[src/rtl/vote_session_ctrl.sv]
// vote_session_ctrl: one 4-voter ballot session with timeout and one-hot verdict
// Ports:
//   clk, rst (async, active-high)
//   start        open a session (accepted in IDLE and DONE)
//   abort        cancel everything, back to IDLE
//   vote_valid/vote_val  per-voter ballot strobe and value (1 = yes)
//   busy         high in COLLECT and EVAL
//   voted        voters whose ballot has been latched
//   yes_count    yes tally, valid in DONE
//   result       {fail, tie, pass} one-hot
//   result_valid high throughout DONE
//   timed_out    session closed by timeout
module vote_session_ctrl #(
  parameter int TIMEOUT_CYCLES = 16
) (
  input  logic       clk,
  input  logic       rst,
  input  logic       start,
  input  logic       abort,
  input  logic [3:0] vote_valid,
  input  logic [3:0] vote_val,
  output logic       busy,
  output logic [3:0] voted,
  output logic [2:0] yes_count,
  output logic [2:0] result,
  output logic       result_valid,
  output logic       timed_out
);
  localparam int TW = $clog2(TIMEOUT_CYCLES + 1);
  typedef enum logic [1:0] {IDLE, COLLECT, EVAL, DONE} state_t;
  state_t state, next;
  logic [3:0] ballot, acc, yes;
  logic [TW-1:0] timer;
  logic all_in, tmo, opening;
  logic [2:0] cnt;
  assign acc = state == COLLECT ? vote_valid & ~voted : 4'b0;
  assign all_in = (voted | acc) == 4'b1111;
  assign tmo = timer == TW'(TIMEOUT_CYCLES - 1);
  assign opening = start && (state == IDLE || state == DONE);
  assign yes = ballot & voted;
  assign cnt = {2'b0, yes[0]} + {2'b0, yes[1]} + {2'b0, yes[2]} + {2'b0, yes[3]};
  always_comb begin
    next = state;
    if (abort) next = IDLE;
    else if (opening) next = COLLECT;
    else if (state == COLLECT) next = (all_in || tmo) ? EVAL : COLLECT;
    else if (state == EVAL) next = DONE;
  end
  always_ff @(posedge clk or posedge rst)
    if (rst) state <= IDLE;
    else state <= next;
  always_ff @(posedge clk or posedge rst)
    if (rst) begin
      voted <= '0;
      ballot <= '0;
      yes_count <= '0;
      result <= '0;
      timed_out <= 1'b0;
      timer <= '0;
      busy <= 1'b0;
      result_valid <= 1'b0;
    end else begin
      busy <= next == COLLECT || next == EVAL;
      result_valid <= next == DONE;
      if (abort || opening) begin
        voted <= '0;
        ballot <= '0;
        yes_count <= '0;
        result <= '0;
        timed_out <= 1'b0;
        timer <= '0;
      end else if (state == COLLECT) begin
        voted <= voted | acc;
        ballot <= (ballot & ~acc) | (vote_val & acc);
        timer <= timer + TW'(1);
        // completion in the timeout cycle wins over the timeout flag
        timed_out <= tmo && !all_in;
      end else if (state == EVAL) begin
        yes_count <= cnt;
        result <= {cnt <= 3'd1, cnt == 3'd2, cnt >= 3'd3};
      end
    end
endmodule
[config.mk]
export PLATFORM = asap7
export DESIGN_NAME = vote_session_ctrl
export DESIGN_NICKNAME = d
export VERILOG_FILES = /design/src/rtl/vote_session_ctrl.sv
export SDC_FILE = /design/constraint.sdc
export NUM_CORES = 1
export LEC_CHECK = 0
export BUFFER_PORTS_ARGS = -buffer_cell BUFx2_ASAP7_75t_R
export CAP_MARGIN = 5
export CORE_ASPECT_RATIO = 0.8
export CORE_UTILIZATION = 60
export CORNER = WC
export CTS_BUF_LIST = BUFx4_ASAP7_75t_R
export DETAILED_ROUTE_END_ITERATION = 7
export HOLD_SLACK_MARGIN = 6.0
export PLACE_DENSITY_LB_ADDON = 0.15
export SLEW_MARGIN = 20
export SYNTH_ARGS = -nofsm -noshare
export SYNTH_HDL_FRONTEND = slang
export SYNTH_SLANG_ARGS = --single-unit
[constraint.sdc]
# times in ps, capacitances in fF
create_clock -name clk -period 750 [get_ports clk]
set_clock_uncertainty 5 [all_clocks]
set_input_delay 150 -clock clk [delete_from_list [all_inputs] [get_ports clk]]
set_output_delay 150 -clock clk [all_outputs]
set_load 5 [all_outputs]
### Word level (Yosys, flattened, before mapping)

Index checks and enable logic that the tools add are counted.

* memories: 0
* register bits after elaboration: 24
* bits in read-only memories: 0
* word-level logic and storage cells: 64
* input port bits: 12
* latch bits: 0
* memory bits (writable): 0

* magnitude comparators: 2
* equality and inequality tests: 10
* $mul: 0
* bitwise gates (word level): 8
* shift operators: 0
* multiplexer cells: 20
* $add $sub $neg: 4
* reduce and logical (&&, ||, !) cells: 11
* divide/modulo/power cells: 0

Operators with widths (count)
* 4-bit two-way mux: 5
* 3-bit two-way mux: 6
* 4-bit AND: 4
* 2-bit two-way mux: 5
* 5-bit two-way mux: 2
* 2-bit equality test, second input constant: 4
* 4-bit inverter: 2
* 4-bit bitwise OR: 2
* 5-bit by 1-bit adder with 5-bit output, second input constant: 1
* 5-bit by 4-bit equality test with 1-bit output, second input constant: 1
* 2-bit by 1-bit equality test with 1-bit output, second input constant: 2
* 4-bit equality test, second input constant: 1
* 1-bit logical OR: 4
* 2-bit nonzero test: 2
* 2-bit by 1-bit adder with 3-bit output: 1
* 3-bit by 1-bit adder with 3-bit output: 1
* 3-bit by 2-bit equality test with 1-bit output, second input constant: 1
* 3-bit by 2-bit >= comparator with 1-bit output, second input constant: 1
* 3-bit by 1-bit less-or-equal comparator with 1-bit output, second input constant: 1
* 1-bit by 1-bit adder with 2-bit output: 1
* 1-bit logical AND: 2
* 2-bit zero test: 1
* 1-bit two-way mux: 2
* 2-bit by 1-bit != test with 1-bit output, second input constant: 1
* other kinds (2): 2

### Longest topological paths before layout

* depth in word-level cells: 12
* gate-level depth with buffers: 7
* depth with buffers taken out: 6

### Worst setup path after synthesis

No wires, ideal clock.

* path type: flip-flop to flip-flop
* start: register voted[1]
* end: register yes_count[1]
* arrival: 409.5 ps
* period minus slack after synthesis: 447.8 ps
* cell stages (with the launch flop): 7
* setup time: 33.3 ps
* setup slack: 302.2 ps
* data required time: 711.7 ps
* path through: DFFASRHQNx1 > NOR2x1 > FAx1 > OR3x1 > XNOR2x2 > OA211x2 > BUFx2

* word-level cells in the longest chain between the ends: 7

RTL lines
* from (decl): RTL line 23 `output logic [3:0] voted,`
* from (signal assigned): RTL line 73 `voted <= voted | acc;`
* 4-bit AND: RTL line 40 `assign yes = ballot & voted;`
* 1-bit by 1-bit adder with 2-bit output: RTL line 41 `assign cnt = {2'b0, yes[0]} + {2'b0, yes[1]} + {2'b0, yes[2]} + {2'b0, yes[3]};`
* 2-bit by 1-bit adder with 3-bit output: RTL line 41
* 3-bit by 1-bit adder with 3-bit output: RTL line 41
* 3-bit two-way mux: RTL line 78 `end else if (state == EVAL) begin`
* 3-bit two-way mux: RTL line 72 `end else if (state == COLLECT) begin`
* 3-bit two-way mux: RTL line 65 `if (abort || opening) begin`
* to (signal assigned): RTL line 79 `yes_count <= cnt;`
* to (decl): RTL line 24 `output logic [2:0] yes_count,`

Every way passes these cells. The select of a mux whose other input is x is not followed.
A chain may end at the register's enable or synchronous reset.

### Worst setup path after layout

* start: register voted[1]
* end: register result[1]

* word-level cells in the longest chain between the ends: 8

RTL lines
* 4-bit AND: RTL line 40
* 1-bit by 1-bit adder with 2-bit output: RTL line 41
* 2-bit by 1-bit adder with 3-bit output: RTL line 41
* 3-bit by 1-bit adder with 3-bit output: RTL line 41
* 3-bit by 2-bit equality test with 1-bit output: RTL line 80 `result <= {cnt <= 3'd1, cnt == 3'd2, cnt >= 3'd3};`
* 3-bit two-way mux: RTL line 78
* 3-bit two-way mux: RTL line 72
* 3-bit two-way mux: RTL line 65
* to (signal assigned): RTL line 80
* to (decl): RTL line 25 `output logic [2:0] result,`

Every way passes these cells. The select of a mux whose other input is x is not followed.

==> results by group <==
Synthesis
  • Yosys reg bits: 24
  • Syn. warnings: 1
  • Post-Syn Area: 19.9 um2
  • Avg Inst Size Synth: 0.145 um2
  • Post-synthesis sequential area ratio: 45.6%
  • Post-synth cell types: 33
  • Mapped Cells: 138

Placement
  • Final GP Congestion: 0.504
  • Dpl ws: 294 ps
  • Post-DP HPWL: 246 um
  • Port Buf Inserts: 24
  • Placed Instance Area: 22.4 um2

Critical path
  • Crit path DAT: 498 ps
  • CP Max Fanout: 4
  • CP Class: reg -> reg
  • Worst Reg-to-Reg Cells: 6
  • WP data required: 792 ps
  • Worst setup EP type: flop
  • Startpoint Class: flop

Floorplanning
  • Number of top-level pins: 25
  • Initial core utilization: 64.4%
  • Die area: 60.4 um2
  • Rows: 18
  • Die span in x: 8.45 um
  • Die Y: 7.16 um
  • Core footprint: 31.0 um2

Global routing
  • Gr usage total: 7.27%
  • Global route overflow: 0
  • First-pass GRT wire length: 554 um
  • Largest net degree at the start of global routing: 25
  • Vias in the first global route: 1,304

Clock tree
  • H-tree Lvls: 1
  • CTS clock-pin slew for the worst setup and hold paths: 37 ps
  • Sink Count: 24
  • Clock Tree Buf Depth: 2
  • Root buffer cell: BUFx4
  • Hold buffers post-CTS: 0
  • Post-CTS setup buffer count: 0
  • CTS resizes: 0
  • CTS tree: built
  • Clock Latency Late Sink: 76 ps
  • Clock buffer count from CTS: 3

Timing
  • Minimum clock period: 456 ps
  • Slew headroom: 52.1%
  • Tcrit/Tclk final: 60.7%
  • Final worst slack: 294 ps
  • Slew Limit Fails: 0
  • Fin Hold WS: 89.1 ps
  • Max Clock Freq: 2.20 GHz
  • Final setup viols: 0
  • Worst-Margin Slew: 153 ps
  • RSZ-0062 raised after global routing: no
  • Post-Route Setup TNS: 0 ps
  • Fin. Hold Viols: 0

Power and ir drop
  • Final total power: 42.3 uW
  • Sequential fraction of design power: 44.8%
  • Peak VDD IR: 0.000535 V
  • Switching part of the total: 34.5%
  • Power Internal: 27.5 uW
  • Logic pwr share: 21.0%
  • P_leak: 224 nW
  • Clock power frac: 34.2%
  • Sw Pwr: 14.6 uW
  • Pwr Density: 1830 nW/um2

Finish
  • ANT cells: 0
  • Fraction of layout cells with a size suffix above 1: 30.2%
  • # nets final: 193
  • Fillers: 160
  • Cell area after layout: 23.0 um2
  • Area occupied by multi-input gates: 8.24 um2
  • Register area: 9.10 um2
  • Area growth syn-to-layout: 15.5%

Worst hold path
  • Hold path depth: 1
  • Tightest Hold Check Type: reg -> reg

Routing
  • Via density: 6.27
  • ANT nets after route: 0
  • DRT iter0 DRCs: 22
  • Avg WL per Cell: 1.50 um
  • Vias: 1,349
  • # DRC: 0
  • Post-Route WL: 323 um
  • Drt first pass iters: 2

Status
  • Status: complete, no violations

Run
  • Maximum Capacitance Violations: 0
power groups by stage:
stage	combinational (mW)	clock [mW]	sequential, mW
3_3_place_gp	0.00797	0	0.0199
4_1_cts	0.00807	0.0149	0.0194
3_5_place_dp	0.00803	0	0.0199
6_report	0.00887	0.0145	0.0189
2_1_floorplan	0.00743	0	0.0193
5_1_grt	0.00933	0.0158	0.0189
registers in the layout (all words and copies together), names as in the netlist:
| name | flops |
|---|---|
| timer | 5 |
| ballot | 4 |
| voted | 4 |
| result | 3 |
| yes_count | 3 |
| state | 2 |
| busy | 1 |
| result_valid | 1 |
| timed_out | 1 |
kinds of logic after synthesis:
| kind of cell | synth area share (%) |
|---|---|
| compound gates | 19.2 |
| buf+inv | 12.9 |
| fa+ha+maj | 1.02 |
| simple gates | 18.6 |
| xor+xnor | 2.49 |
| other cells | 0.219 |
| flops | 45.6 |
critical path, cell delays in order, from the launching register on:
cell and delay (ps):
DFFASRHQNx1 114, NOR2x1 34, FAx1 103, OR3x1 74, AOI211x1 42, AOI22x1 34, NOR2x1 19
per-layer routing:
metal  share of wire (%)  GRT usage (%)  routed length, um  up-vias
M1                     -              -                  -      510
M2                    37           15.8                119      744
M3                    49           14.7                158       74
M4                   9.3           2.69                 30       21
M5                   5.0           2.59                 16        0
M6                     0              0                  0        0
M7                     0              0                  0        -
through the flow:
stage                     utilization (%)  cells
final                                74.4    215
after global routing                 74.4    215
after CTS                            73.6    213
after detailed placement             72.5    209
after global placement               72.5    209
after floorplan                         -    161
layout make-up:
class	count	area share, %
flip-flops and latches	24	39.5
clock inverters	1	0.253
inverters	25	5.13
multi-input cells	75	35.8
tie cells	24	4.56
clock buffers	3	1.33
repair buffers	27	8.92
well taps	36	4.56
synth_stat cells (all sizes together):
cell	number	area, um2
AOI21	3	0.350
NAND2	7	0.612
AOI211	3	0.525
NOR2	7	0.612
OA21	2	0.204
AOI22	2	0.292
OR3	4	0.350
INV	25	1.18
BUF	13	1.39
XOR2	1	0.160
OA211	7	0.816
OAI21	3	0.350
AO21	7	0.612
AND2	6	0.525
XNOR2	2	0.335
OA31	2	0.437
AO32	1	0.117
FA	1	0.204
OR4	6	0.612
AND4	1	0.102
AND3	6	0.539
DFFASRHQN	24	9.10
AO22	1	0.131
OR5	3	0.350
TIEHI	1	0.0437
final timing paths:
check	startpoint	slack, ps	end
worst min register to register	yes_count[0]	89	yes_count[0]
worst max-delay path	voted[1]	294	result[1]
max in group asynchronous	rst	577	voted[0]
worst max register to register	voted[1]	294	result[1]
worst min-delay path	yes_count[0]	89	yes_count[0]
min in group asynchronous	rst	122	result[0]
cell usage in the layout (no fill, tap or decap), types with 2 or more instances in the layout:
cell / n
INVx2: 3
OA21x2: 2
AOI22x1: 2
AOI21x1: 3
OR4x1: 6
AND3x1: 5
INVx1: 22
AOI211x1: 3
NAND2x1: 7
AO21x1: 7
NOR2x1: 7
BUFx4f: 2
BUFx2: 25
OA211x2: 7
BUFx4: 3
OR5x1: 3
OAI21x1: 3
OA31x2: 2
AND2x2: 6
OR3x1: 4
DFFASRHQNx1: 24
TIEHIx1: 24
(Power assumes the default switching activity.)
